===== src/rtl/clockphase_decoder.sv =====
// clockphase_decoder: receive side of the MCS-4 two-phase clock; syncs clk1/clk2, strobes edges, checks order/timing, tracks lock.
// Latency: an edge strobe is registered 3 sysclk posedges after the input change is driven (2 sync flops, history flop, output flop).
// Backpressure: none; free-running monitor, all outputs registered. Optional CLOCKPHASE_SUBCYCLE_EN adds sync_in/subcycle/cycle_start.
module clockphase_decoder #(
    parameter int SYSCLK_TCY = 20,
    parameter int TOL        = 2,
    parameter int LOCK_COUNT = 4
) (
    input  logic       sysclk,
    input  logic       reset,
    input  logic       clk1_in,
    input  logic       clk2_in,
    input  logic       err_clear,
`ifdef CLOCKPHASE_SUBCYCLE_EN
    input  logic       sync_in,
    output logic [2:0] subcycle,
    output logic       cycle_start,
`endif
    output logic       clk1_rise,
    output logic       clk1_fall,
    output logic       clk2_rise,
    output logic       clk2_fall,
    output logic       locked,
    output logic       timing_err,
    output logic       err_sticky
);

    // Nominal MCS-4 intervals expressed in sysclk cycles.
    localparam int NPW = 400 / SYSCLK_TCY;
    localparam int ND1 = 400 / SYSCLK_TCY;
    localparam int ND2 = 200 / SYSCLK_TCY;
    localparam int NCY = 1400 / SYSCLK_TCY;
    localparam int CW  = $clog2(NCY) + 1;
    localparam logic [CW-1:0] CMAX = '1;

    typedef enum logic [1:0] {UNLOCKED, ACQUIRE, LOCKED} state_t;
    // Which edge is due next in the clk1 rise -> clk1 fall -> clk2 rise -> clk2 fall loop.
    typedef enum logic [1:0] {EXP_C1R, EXP_C1F, EXP_C2R, EXP_C2F} phase_t;

    logic          c1_s1, c1_s2, c1_h;
    logic          c2_s1, c2_s2, c2_h;
    logic          e1r, e1f, e2r, e2f, any_edge, ovl_on;
    logic [3:0]    edges, exp_mask;
    logic [CW-1:0] cnt_q;
    logic [CW:0]   meas;
    state_t        state_q, state_d;
    phase_t        exp_q, exp_d;
    logic [3:0]    good_q, good_d;
    logic          viol;
    int            nom_sel;

    // Pass check for one measured interval against its nominal value.
    function automatic logic in_tol(input logic [CW:0] m, input int nom);
        int d;
        d = int'(m) - nom;
        return (d <= TOL) && (d >= -TOL);
    endfunction

    // Two-flop synchronisers plus a history flop per phase input.
    always_ff @(posedge sysclk) begin
        if (reset) begin
            c1_s1 <= 1'b0; c1_s2 <= 1'b0; c1_h <= 1'b0;
            c2_s1 <= 1'b0; c2_s2 <= 1'b0; c2_h <= 1'b0;
        end else begin
            c1_s1 <= clk1_in; c1_s2 <= c1_s1; c1_h <= c1_s2;
            c2_s1 <= clk2_in; c2_s2 <= c2_s1; c2_h <= c2_s2;
        end
    end

    assign e1r      = c1_s2 & ~c1_h;
    assign e1f      = ~c1_s2 & c1_h;
    assign e2r      = c2_s2 & ~c2_h;
    assign e2f      = ~c2_s2 & c2_h;
    assign edges    = {e2f, e2r, e1f, e1r};
    assign any_edge = |edges;
    assign exp_mask = 4'b0001 << exp_q;
    // Only the onset of overlap is flagged, so a long overlap gives one pulse.
    assign ovl_on   = c1_s2 & c2_s2 & ~(c1_h & c2_h);
    // The counter holds cycles-since-edge minus one when the next edge is seen.
    assign meas     = {1'b0, cnt_q} + {{CW{1'b0}}, 1'b1};

    // Interval counter: restarts on every edge, saturates to signal a stopped clock.
    always_ff @(posedge sysclk) begin
        if (reset) begin
            cnt_q <= '0;
        end else if (any_edge) begin
            cnt_q <= '0;
        end else if (cnt_q != CMAX) begin
            cnt_q <= cnt_q + {{(CW-1){1'b0}}, 1'b1};
        end
    end

    // Lock state, expected next edge and good-cycle count.
    always_ff @(posedge sysclk) begin
        if (reset) begin
            state_q <= UNLOCKED;
            exp_q   <= EXP_C1R;
            good_q  <= 4'd0;
        end else begin
            state_q <= state_d;
            exp_q   <= exp_d;
            good_q  <= good_d;
        end
    end

    // Violation detection and next-state logic; a violation always wins and unlocks.
    always_comb begin
        state_d = state_q;
        exp_d   = exp_q;
        good_d  = good_q;
        viol    = 1'b0;
        nom_sel = NPW;
        case (exp_q)
            EXP_C1R: nom_sel = ND2;
            EXP_C1F: nom_sel = NPW;
            EXP_C2R: nom_sel = ND1;
            EXP_C2F: nom_sel = NPW;
            default: nom_sel = NPW;
        endcase

        if (ovl_on) viol = 1'b1;
        if (state_q != UNLOCKED) begin
            if (cnt_q == CMAX) viol = 1'b1;
            if (any_edge) begin
                if (edges != exp_mask) viol = 1'b1;
                else if (!in_tol(meas, nom_sel)) viol = 1'b1;
            end
        end

        if (viol) begin
            state_d = UNLOCKED;
        end else begin
            case (state_q)
                UNLOCKED: begin
                    // This rise opens the first measured cycle; its ND2 gap is unknown.
                    if (e1r) begin
                        state_d = ACQUIRE;
                        good_d  = 4'd0;
                        exp_d   = EXP_C1F;
                    end
                end
                ACQUIRE, LOCKED: begin
                    if (any_edge) begin
                        exp_d = phase_t'(exp_q + 2'd1);
                        if (e2f && state_q == ACQUIRE) begin
                            good_d = good_q + 4'd1;
                            if (good_q == 4'(LOCK_COUNT - 1)) state_d = LOCKED;
                        end
                    end
                end
                default: state_d = UNLOCKED;
            endcase
        end
    end

    // Registered strobes and error reporting; a new error beats a simultaneous clear.
    always_ff @(posedge sysclk) begin
        if (reset) begin
            clk1_rise  <= 1'b0;
            clk1_fall  <= 1'b0;
            clk2_rise  <= 1'b0;
            clk2_fall  <= 1'b0;
            timing_err <= 1'b0;
            err_sticky <= 1'b0;
        end else begin
            clk1_rise  <= e1r;
            clk1_fall  <= e1f;
            clk2_rise  <= e2r;
            clk2_fall  <= e2f;
            timing_err <= viol;
            if (viol)           err_sticky <= 1'b1;
            else if (err_clear) err_sticky <= 1'b0;
        end
    end

    assign locked = (state_q == LOCKED);

`ifdef CLOCKPHASE_SUBCYCLE_EN
    logic sync_s1, sync_s2;

    // Instruction subcycle tracker A1..X3, realigned by the CPU SYNC pulse.
    always_ff @(posedge sysclk) begin
        if (reset) begin
            sync_s1     <= 1'b0;
            sync_s2     <= 1'b0;
            subcycle    <= 3'd0;
            cycle_start <= 1'b0;
        end else begin
            sync_s1     <= sync_in;
            sync_s2     <= sync_s1;
            cycle_start <= 1'b0;
            if (state_q != LOCKED) begin
                subcycle <= 3'd0;
            end else if (e2f) begin
                if (sync_s2) begin
                    subcycle    <= 3'd0;
                    cycle_start <= 1'b1;
                end else begin
                    subcycle <= subcycle + 3'd1;
                end
            end
        end
    end
`endif

endmodule


===== config.mk =====
export PLATFORM = asap7
export DESIGN_NAME = clockphase_decoder
export DESIGN_NICKNAME = d
export VERILOG_FILES = /design/src/rtl/clockphase_decoder.sv
export SDC_FILE = /design/constraint.sdc
export NUM_CORES = 1
export LEC_CHECK = 0
export BUFFER_PORTS_ARGS = -buffer_cell BUFx3_ASAP7_75t_R
export CORE_ASPECT_RATIO = 0.6
export CORE_MARGIN = 3
export CORE_UTILIZATION = 40
export CORNER = BC
export CTS_CLUSTER_SIZE = 14
export DETAILED_ROUTE_END_ITERATION = 10
export HOLD_SLACK_MARGIN = 8.0
export PLACE_DENSITY = 0.56
export SYNTH_ARGS = -nofsm -noshare
export SYNTH_HDL_FRONTEND = slang
export SYNTH_SLANG_ARGS = --single-unit

===== constraint.sdc =====
# times in ps, capacitances in fF
create_clock -name sysclk -period 360 [get_ports sysclk]
set_clock_uncertainty 15 [all_clocks]
set_input_delay 108 -clock sysclk [delete_from_list [all_inputs] [get_ports sysclk]]
set_output_delay 108 -clock sysclk [all_outputs]
set_load 2 [all_outputs]

==> results.md, run 1 <==
- Core area: approximately 56 um^2
- Net Count, Synth: roughly 190
- Synth async-reset ratio: 0%
- Final hold vios: 0
- P&R area growth vs syn: 9.155%
- RSZ-0062 raised after global routing: no
- Final std cells w/o fill: 240
- Std cell rows: 21
- CTS clk-pin slew, worst paths: roughly 35 ps
- Drt first-iter violations: 70
- WP data arrival: about 340 ps
- Unique masters post-synth: 34
- Routed length on M3: approximately 170 um
- Main flop type after synthesis: DFFHQNx1
- DRC viols: 0
- Area of the mapped netlist: ~23 um^2
- Count leader, synth: DFFHQNx1
- Yosys reg bits: 28
- Vias per Instance: a little under 7
- Hold Path Class: flop to flop
- Smallest hold slack: roughly 20 ps
- Critical Path Source Type: flop
- Synth area leaders: DFFHQNx1 35%, AND3x1 7.5%, INVx1 4.9%
- Fillers: 292
- GP Congestion: around 0.52
- Initial Utilization: between 40 and 50%
- Post-synthesis sequential area ratio: approximately a third
- Clock Path Buffers: 2
- Setup Buffers After CTS: 0
- Port bufs: 11
- DP HPWL: between 300 and 400 um
- Nets: roughly 200
- Post-synth top cells: 28 x DFFHQNx1, 26 x INVx1, 20 x AND3x1
- Worst vdd ir: 2.523 mV
- Final-report setup violation count: 0
- Vias: between 1500 and 2000
- Pwr dens: between 8000 and 9000 nW/um^2
- Final period util: roughly nine tenths
- CP Capture Type: flop
- Routed WL: about 440 um
- Skew-Pair Late Insertion Delay: 39 ps
- Die Width: approximately 16 um
- Highest clock rate: about 3.0 GHz
- Max FO, Critical Path: 10
- Max_cap viols: 0
- Average routed wire per standard cell: approximately 1.8 um
- Post-synthesis area per instance: 0.1252 um^2
- Post-synth top area cell: DFFHQNx1
- Crit path required time: about 370 ps
- Total CTS buffers: 3
- Die Area: approximately 190 um^2
- Hold_buf cts: 0
- H-tree levels: 1
- Fin. max-slew vios: 0
- Cell count after synthesis: 187
- Die outline height: ~12 um
- Crit path kind: flop to flop
- Period minus WS final: ~330 ps
- Grt ovf: 0
- Synth top area share: 34.87%
- Slew at the pin with the worst max-slew slack: 79.40 ps
- LEAKAGE: 17.04 nW
- Share of cells above drive strength 1: approximately 34%
- Largest net degree at the start of global routing: 16
- Cells after DPL: roughly 240
- # IOs: 12
- M4 routed WL: slightly below 60 um
- Ant. Diodes: 0
- CTS tree: done
- Status: complete, no violations
- Gr usage total: roughly 2.8%
- Routed Antenna Nets: 0
- CTS Root Cell: BUFx2
- TritonCTS Sinks: 28
- M2 wire length: 207 um
- First drt pass iteration count: 4
- Syn. warnings: 1
- Post-Route Setup TNS: 0 ps
- Vias in the first global route: ~1400
- First-pass GRT wire length: 690 um
- Post-CTS Resized: 0
- Slew headroom: around 75%
[through the flow]
stage          instance area (um^2)  setup WS, ps  power, mW  utilization (%)
3_3_place_gp                  25.34         38.43     0.1687            45.47
2_1_floorplan                 23.42         37.72     0.1639                -
4_1_cts                       25.56         31.27     0.2117            45.87
3_5_place_dp                  25.34         31.93     0.1694            45.47
6_report                      25.56         29.78     0.2105            45.87
5_1_grt                       25.56         21.91     0.2161            45.87
[final timing paths]
| check | startpoint | endpoint | slack (ps) | depth (start not counted) |
|---|---|---|---|---|
| hold reg to reg | c1_s1 | c1_s2 | 20 | 1 |
| setup reg to reg | cnt_q[1] | good_q[1] | 30 | 10 |
| hold / removal | c1_s1 | c1_s2 | 20 | 1 |
| setup / recovery | cnt_q[1] | good_q[1] | 30 | 10 |
[cell families after synthesis]
group,after synthesis,synth area share (%)
simple gates,72,29.39
flops,28,34.87
fa+ha+maj,2,1.432
buf+inv,36,8.593
xor+xnor,10,6.849
compound gates,39,18.87
[flip-flops by register name, indices dropped and copies added, names as in the netlist, 2 cells and up]
signal	count
cnt_q	8
exp_q	2
good_q	4
state_q	2
[placed cells by master (no fill, tap or decap), drive strengths merged, types with 5 or more instances in the layout]
master,n
OA211,6
AO32,6
INV,26
AND2,13
AOI21,5
BUF,21
XOR2,5
OA21,8
OR3,5
DFFHQN,28
AO21,8
NAND2,11
NOR2,10
XNOR2,5
AND3,20
[power by group]
part / internal [mW] / total (mW) / switching (mW)
Combinational: 0.0212 / 0.0410 / 0.0197
Clock: 0.0115 / 0.0453 / 0.0338
Sequential: 0.120 / 0.124 / 0.00376
[cell type report]
class	instances	area, um^2	area share, %
timing repair buffer	18	1.575	6.161
clock buffer	3	0.2187	0.8557
tap	42	1.225	4.792
sequential	28	8.165	31.95
multi-input combinational	123	13.24	51.80
inverter	26	1.137	4.450
[layer usage]
layer  track usage [%]  vias up  share of wire, %
M1                   -      653                 -
M2               7.468      888                47
M3               4.247       90                39
M4               1.738        8                13
M5              0.2610        0              0.90
M6                   0        0                 0
M7                   0        -                 0
[worst max-delay path: stages, from the launching register on]
cell      delay (ps)
DFFHQNx1          56
OR3x1             30
XNOR2x2           24
FAx1              18
XOR2x2            31
XOR2x2            25
AND5x1            30
AO21x1            12
AO21x2            27
AND3x1            28
AO32x2            22
(Power assumes the default switching activity.)
==> run 2, diff against run 1 <==
- GPL_TIMING_DRIVEN: not set -> 0
- PLACE_DENSITY: 0.56 -> 0.58
==> run 2 against run 1 <==
Effect of this change:
- flip-flop and latch count unchanged
- combinational power increased by 3%
- via count unchanged
- clock power decreased by 0.9%
- utilization increased by 0.31 points
- sequential share of layout area decreased by 0.22 points
- final area increased by 0.68%
- register-to-register slack got worse by 9 ps
- sequential power about the same
- largest cell class unchanged
==> results.md, run 2 (synthesized netlist as in run 1, its figures left out) <==
- CP Buf/Inv Count: 2 (was 0)
- Critical path's slowest cell: DFFHQNx1 (unchanged)
- Vias per Instance: 6.773 (was 6.829)
- Std cell rows: 21 (unchanged)
- Commonest cells after routing, fill and taps aside: 28 x DFFHQNx1, 26 x INVx1, 20 x AND3x1 (unchanged)
- Ant. Diodes: 0 (unchanged)
- DP HPWL: 339.3 um (was 350.1 um)
- Max_cap viols: 0 (unchanged)
- Final worst setup slack: 21.10 ps (was 29.78 ps)
- Vias: 1639 (unchanged)
- Initial Utilization: 42.02% (unchanged)
- Period minus WS final: 338.9 ps (was 330.2 ps)
- Max FO, Critical Path: 10 (unchanged)
- Final hold vios: 0 (unchanged)
- Biggest register: cnt_q (unchanged)
- Pwr dens: 8159 nW/um^2 (was 8235 nW/um^2)
- Die outline height: 11.93 um (unchanged)
- Routed WL: 428 um (was 442 um)
- CTS Root Cell: BUFx2 (unchanged)
- Worst vdd ir: 2.795 mV (was 2.523 mV)
- Skew-Pair Late Insertion Delay: 39 ps (about the same)
- Crit path largest cell delay: 46 ps (was 56 ps)
- Drt first-iter violations: 39 (was 70)
- Crit path kind: flop to flop (unchanged)
- Fin. max-slew vios: 0 (unchanged)
- P&R area growth vs syn: 9.903% (was 9.155%)
- Gr usage total: 2.668% (was 2.807%)
- Die Area: 189.3 um^2 (unchanged)
- Pre-CTS setup slack: 23.34 ps (was 31.93 ps)
- Vias in the first global route: 1451 (was 1432)
- Slew headroom: 85.06% (was 75.19%)
- H-tree levels: 1 (unchanged)
- Nets: 208 (was 206)
- Largest net degree at the start of global routing: 15 (was 16)
- Crit path top cell by count: XNOR2x2 (was XOR2x2)
- Hold_buf cts: 0 (unchanged)
- Core area: 55.72 um^2 (unchanged)
- Slew at the pin with the worst max-slew slack: 47.81 ps (was 79.40 ps)
- Clock Path Buffers: 2 (unchanged)
- Setup Buffers After CTS: 0 (unchanged)
- Critical path's top delay family: compound AO/OA/AOI/OAI gates (was simple AND/OR/NAND/NOR gates)
- Crit path required time: 375 ps (was 374 ps)
- Total CTS buffers: 3 (unchanged)
- CP Capture Type: flop (unchanged)
- RSZ-0062 raised after global routing: no (unchanged)
- Most common cell after layout, fill and taps aside: DFFHQNx1 (unchanged)
- First drt pass iteration count: 3 (was 4)
- Die Width: 15.88 um (unchanged)
- Port bufs: 10 (was 11)
- Final-report setup violation count: 0 (unchanged)
- WP data arrival: 354 ps (was 345 ps)
- Share of cells above drive strength 1: 35.00% (was 34.34%)
- TritonCTS Sinks: 28 (unchanged)
- Critical Path Source Type: flop (unchanged)
- DRC viols: 0 (unchanged)
- Post-Route Setup TNS: 0 ps (unchanged)
- LEAKAGE: 17.25 nW (was 17.04 nW)
- First-pass GRT wire length: 662 um (was 690 um)
- Highest clock rate: 2.951 GHz (was 3.028 GHz)
- Largest regs: cnt_q: 8 flops, good_q: 4 flops (unchanged)
- Post-CTS Resized: 0 (unchanged)
- GP Congestion: 0.5283 (was 0.5219)
- Final period util: 94.14% (was 91.73%)
- Crit path cell chain: BUFx2 -> OR3x1 -> XNOR2x2 -> FAx1 -> XOR2x2 -> XNOR2x2 -> OA211x2 -> AO21x1 -> AO21x2 -> BUFx6f -> NAND2x1 -> AO32x2 (was OR3x1 -> XNOR2x2 -> FAx1 -> XOR2x2 -> XOR2x2 -> AND5x1 -> AO21x1 -> AO21x2 -> AND3x1 -> AO32x2)
- Max reg flops: 8 (unchanged)
- # IOs: 12 (unchanged)
- CTS tree: done (unchanged)
- Grt ovf: 0 (unchanged)
- Hold Path Class: flop to flop (unchanged)
- Average routed wire per standard cell: 1.769 um (was 1.842 um)
- Routed Antenna Nets: 0 (unchanged)
- CTS clk-pin slew, worst paths: 35 ps (about the same)
- Status: complete, no violations (unchanged)
run 2: cell types whose count changed in the layout (fill, tap and decap cells not counted):
cell,change
BUFx6f,+2
BUFx3,-8
BUFx2,+8
run 2: final cells by class:
cell class	instances	area, um^2
buffer	10	0.8748
clock buffer	3	0.2187
fill	267	29.99
inverter	26	1.137
multi-input combinational	123	13.24
sequential	28	8.165
tap	42	1.225
timing repair buffer	10	0.8748
run 2: worst paths after layout:
check                           startpoint   endpoint  slack [ps]  cells past startpoint
worst max-delay path              cnt_q[1]  good_q[2]          21                     12
worst max register to register    cnt_q[1]  good_q[2]          21                     12
worst min register to register       c2_s1      c2_s2          19                      1
worst min-delay path                 c2_s1      c2_s2          19                      1
run 2: report_power, final:
part | leakage [nW] | switching [mW] | total (mW) | internal [mW]
Clock | 0.130 | 0.0334 | 0.0449 | 0.0115
Sequential | 4.59 | 0.00239 | 0.123 | 0.120
Combinational | 12.5 | 0.0212 | 0.0423 | 0.0211
Total | 17.3 | 0.0569 | 0.210 | 0.153
run 2: layer usage:
metal  GRT usage (%)  wire (um)  vias to the layer above
M1                 -          -                      657
M2             6.513        192                      890
M3             4.524        180                       88
M4             1.319         49                        4
M5            0.6525          6                        0
M6                 0          0                        0
M7                 0          0                        -
run 2: worst reg2reg max path, stage delays in order (launching register included):
cell and delay, ps:
DFFHQNx1 46, BUFx2 29, OR3x1 29, XNOR2x2 24, FAx1 18, XOR2x2 31
XNOR2x2 25, OA211x2 26, AO21x1 16, AO21x2 20, BUFx6f 18, NAND2x1 14
AO32x2 22
run 2: through the flow:
step	total power, mW	hold slack (ps)	std cells	area, um^2	util (%)
finish	0.2100	19.30	242	25.73	46.18
global route	0.2158	20.78	242	25.73	46.18
CTS	0.2113	20.15	242	25.73	46.18
detailed placement	0.1693	18.29	239	25.52	45.79
global placement	0.1687	18.04	239	25.52	45.79
floorplan	0.1639	17.84	187	23.42	-
==> run 3, diff against run 2 <==
- ABC_AREA: not set -> 1
- CAP_MARGIN: not set -> 10
- PLACE_DENSITY: 0.58 -> 0.57
==> run 3 against run 2 <==
Effect of this change:
- die area is 8.9% higher
- synthesized cell count grew 21%
- utilization is 1.8 points higher
- final cell count grew 19%
- largest power group unchanged
- final area increased by 17%
- count of clock-buffer cells in the layout is 1 higher
- routed wire length rose by 3.5%
- worst hold slack got worse by 0.099 ps
- critical path type unchanged
==> results.md, run 3 <==
- Status: complete, no violations (unchanged)
- Final std cells w/o fill: 289 (was 242)
- Crit path top cell by count: NOR2x1 (was XNOR2x2)
- First drt pass iteration count: 2 (was 3)
- Count leader, synth: INVx1 (was DFFHQNx1)
- Slew headroom: 85.11% (was 85.06%)
- Commonest cells after routing, fill and taps aside: 45 x INVx1, 26 x NOR2x1, 26 x DFFHQNx1 (was 28 x DFFHQNx1, 26 x INVx1, 20 x AND3x1)
- Port bufs: 11 (was 10)
- Register share of total power: 50.2% (was 58.5%)
- Die Width: 16.65 um (was 15.88 um)
- Internal Dissipation: 0.1668 mW (was 0.1530 mW)
- Skew-Pair Late Insertion Delay: 39 ps (about the same)
- GRT M3 Usage: 3.565% (was 4.524%)
- DP HPWL: 378.2 um (was 339.3 um)
- M2 Usage GRT: 7.603% (was 6.513%)
- CTS tree: done (unchanged)
- Initial Utilization: 43.30% (was 42.02%)
- First-pass GRT wire length: 720 um (was 662 um)
- Routed WL: 443 um (was 428 um)
- Crit path largest cell delay: 57 ps (was 46 ps)
- LEAKAGE: 19.52 nW (was 17.25 nW)
- Gate power share: 28.3% (was 20.2%)
- Sequential Area: 8.194 um^2 (was 8.165 um^2)
- Crit path kind: flop to flop (unchanged)
- Post-synth top area cell: DFFHQNx1 (unchanged)
- Post-synthesis sequential area ratio: 29.99% (was 34.87%)
- Biggest register: cnt_q (unchanged)
- Core area: 62.87 um^2 (was 55.72 um^2)
- DRC viols: 0 (unchanged)
- Area of the mapped netlist: 27.22 um^2 (was 23.42 um^2)
- Average routed wire per standard cell: 1.533 um (was 1.769 um)
- Hold_buf cts: 0 (unchanged)
- Final period util: 95.26% (was 94.14%)
- Most utilized layer in the global route result: M2 (unchanged)
- Largest regs: cnt_q: 8 flops, good_q: 4 flops (unchanged)
- WP data arrival: 356 ps (was 354 ps)
- Hold Path Class: flop to flop (unchanged)
- Routed Antenna Nets: 0 (unchanged)
- Final-report setup violation count: 0 (unchanged)
- Die outline height: 12.39 um (was 11.93 um)
- RSZ-0062 raised after global routing: no (unchanged)
- H-tree levels: 1 (unchanged)
- Clock group share of total power: 21.6% (was 21.4%)
- P&R area growth vs syn: 10.87% (was 9.903%)
- Max reg flops: 8 (unchanged)
- Vias: 1686 (was 1639)
- Max FO, Critical Path: 6 (was 10)
- Post-Route Setup TNS: 0 ps (unchanged)
- Std cell rows: 22 (was 21)
- # IOs: 12 (unchanged)
- GR M4 Demand/Resource: 1.509% (was 1.319%)
- Pre-CTS setup slack: 16.69 ps (was 23.34 ps)
- Final worst setup slack: 17.07 ps (was 21.10 ps)
- Post-synthesis area per instance: 0.1204 um^2 (was 0.1252 um^2)
- CTS Root Cell: BUFx2 (unchanged)
- Syn. warnings: 1 (unchanged)
- Drt first-iter violations: 37 (was 39)
- Slew at the pin with the worst max-slew slack: 47.64 ps (was 47.81 ps)
- Crit path required time: 373 ps (was 375 ps)
- Worst vdd ir: 2.780 mV (was 2.795 mV)
- Ant. Diodes: 0 (unchanged)
- Pwr dens: 8281 nW/um^2 (was 8159 nW/um^2)
- Most common cell after layout, fill and taps aside: INVx1 (was DFFHQNx1)
- Post-synth top cells: 45 x INVx1, 28 x DFFHQNx1, 26 x NOR2x1 (was 28 x DFFHQNx1, 26 x INVx1, 20 x AND3x1)
- Total CTS buffers: 3 (unchanged)
- Largest net degree at the start of global routing: 16 (was 15)
- Crit path cell chain: NOR2x2 -> AND2x2 -> NOR2x1 -> INVx1 -> FAx1 -> NAND2x1 -> NOR2x1 -> NAND2x1 -> AOI21x1 -> NOR2x1 -> NOR2x1 -> AOI21x1 -> OAI21x1 -> NAND3x2 -> OAI21x1 -> AOI21x1 (was BUFx2 -> OR3x1 -> XNOR2x2 -> FAx1 -> XOR2x2 -> XNOR2x2 -> OA211x2 -> AO21x1 -> AO21x2 -> BUFx6f -> NAND2x1 -> AO32x2)
- TritonCTS Sinks: 28 (unchanged)
- Yosys reg bits: 28 (unchanged)
- Net switching power: 0.08313 mW (was 0.05693 mW)
- Gr usage total: 2.689% (was 2.668%)
- Main flop type after synthesis: DFFHQNx1 (unchanged)
- Period minus WS final: 342.9 ps (was 338.9 ps)
- Nets: 252 (was 208)
- Clock Path Buffers: 2 (unchanged)
- Final hold vios: 0 (unchanged)
- GP Congestion: 0.5422 (was 0.5283)
- Synth top area share: 29.99% (was 34.87%)
- Cells after DPL: 281 (was 239)
- Vias in the first global route: 1476 (was 1451)
- Highest clock rate: 2.916 GHz (was 2.951 GHz)
- Synth async-reset ratio: 0% (unchanged)
- Unique masters post-synth: 28 (was 34)
- Fin. max-slew vios: 0 (unchanged)
- Critical Path Source Type: flop (unchanged)
- Net Count, Synth: 232 (was 193)
- CTS clk-pin slew, worst paths: 35 ps (about the same)
- Synth area leaders: DFFHQNx1 30%, AOI21x1 8.6%, NOR2x1 8.4% (was DFFHQNx1 35%, AND3x1 7.5%, INVx1 4.9%)
- Critical path's slowest cell: DFFHQNx2 (was DFFHQNx1)
- Multi-input gate area: 16.48 um^2 (was 13.24 um^2)
- Grt ovf: 0 (unchanged)
- Final core occ: 48.01% (was 46.18%)
- Die Area: 206.3 um^2 (was 189.3 um^2)
- Fillers: 348 (was 267)
- CP Capture Type: flop (unchanged)
- Cell count after synthesis: 226 (was 187)
- Share of cells above drive strength 1: 28.98% (was 35.00%)
- Sw Ratio: 33.26% (was 27.11%)
- Vias per Instance: 5.834 (was 6.773)
- Max_cap viols: 0 (unchanged)
==> run 3: cell types whose count changed after synthesis, moves of 5 or more <==
cell,delta
NOR2x1,+16
OAI21x1,+14
INVx1,+19
NOR2x2,+5
AOI21x1,+15
NAND2x1,+6
NAND3x1,+9
BUFx2,-7
OA211x2,-6
AND3x1,-14
==> run 3: layout make-up <==
class                   count  share of cell area (%)
plain buffers               2                  0.7246
clock buffers               4                   1.111
inverters                  51                   7.826
multi-input cells         145                   54.59
flip-flops and latches     28                   27.15
well taps                  44                   4.251
repair buffers             15                   4.348
==> run 3: critical path: cells and delay by family, from the launching register on <==
family,cells,cell delay (ps)
fa+ha+maj,1,39
buf+inv,1,14
compound gates,5,58
simple gates,9,144
flops,1,57
==> run 3: power by group through the flow <==
stage	Combinational, mW	Sequential (mW)	Clock, mW
2_1_floorplan	0.0629	0.129	0
3_3_place_gp	0.0702	0.130	0
3_5_place_dp	0.0702	0.130	0
4_1_cts	0.0703	0.125	0.0559
5_1_grt	0.0739	0.126	0.0583
6_report	0.0706	0.125	0.0539
==> run 3: path summary, 6_finish.rpt <==
kind             from   endpoint  slack [ps]  depth (start not counted)
min reg2reg     c1_s1      c1_s2          19                          1
min             c1_s1      c1_s2          19                          1
max reg2reg  cnt_q[2]  good_q[0]          17                         16
max          cnt_q[2]  good_q[0]          17                         16
==> run 3: repair_timing <==
action,4_1_cts,5_1_grt
setup buffers,0,4
endpoints found under the setup margin,0,6
resized for setup,0,2
==> run 3: logic make-up after synthesis <==
family,after synthesis,share of synthesized area [%]
AND/OR/NAND/NOR,86,34.23
adder cells (fa/ha/maj),1,0.7499
AO/OA/AOI/OAI,49,20.19
buffers and inverters,53,9.480
flip-flops,28,29.99
XOR/XNOR,9,5.356
==> run 3: layer usage <==
layer / vias to the layer above / wire, um
M1: 729 / -
M2: 885 / 244
M3: 64 / 147
M4: 8 / 43
M5: 0 / 7
M6: 0 / 0
M7: - / 0
==> run 3: through the flow <==
step / hold WS [ps] / cell area [um^2] / total power [mW]
3_3_place_gp: 19.51 / 29.47 / 0.2000
4_1_cts: 19.53 / 29.80 / 0.2515
6_report: 19.20 / 30.18 / 0.2499
5_1_grt: 20.87 / 30.18 / 0.2580
3_5_place_dp: 19.04 / 29.47 / 0.1999
2_1_floorplan: 17.84 / 27.22 / 0.1921
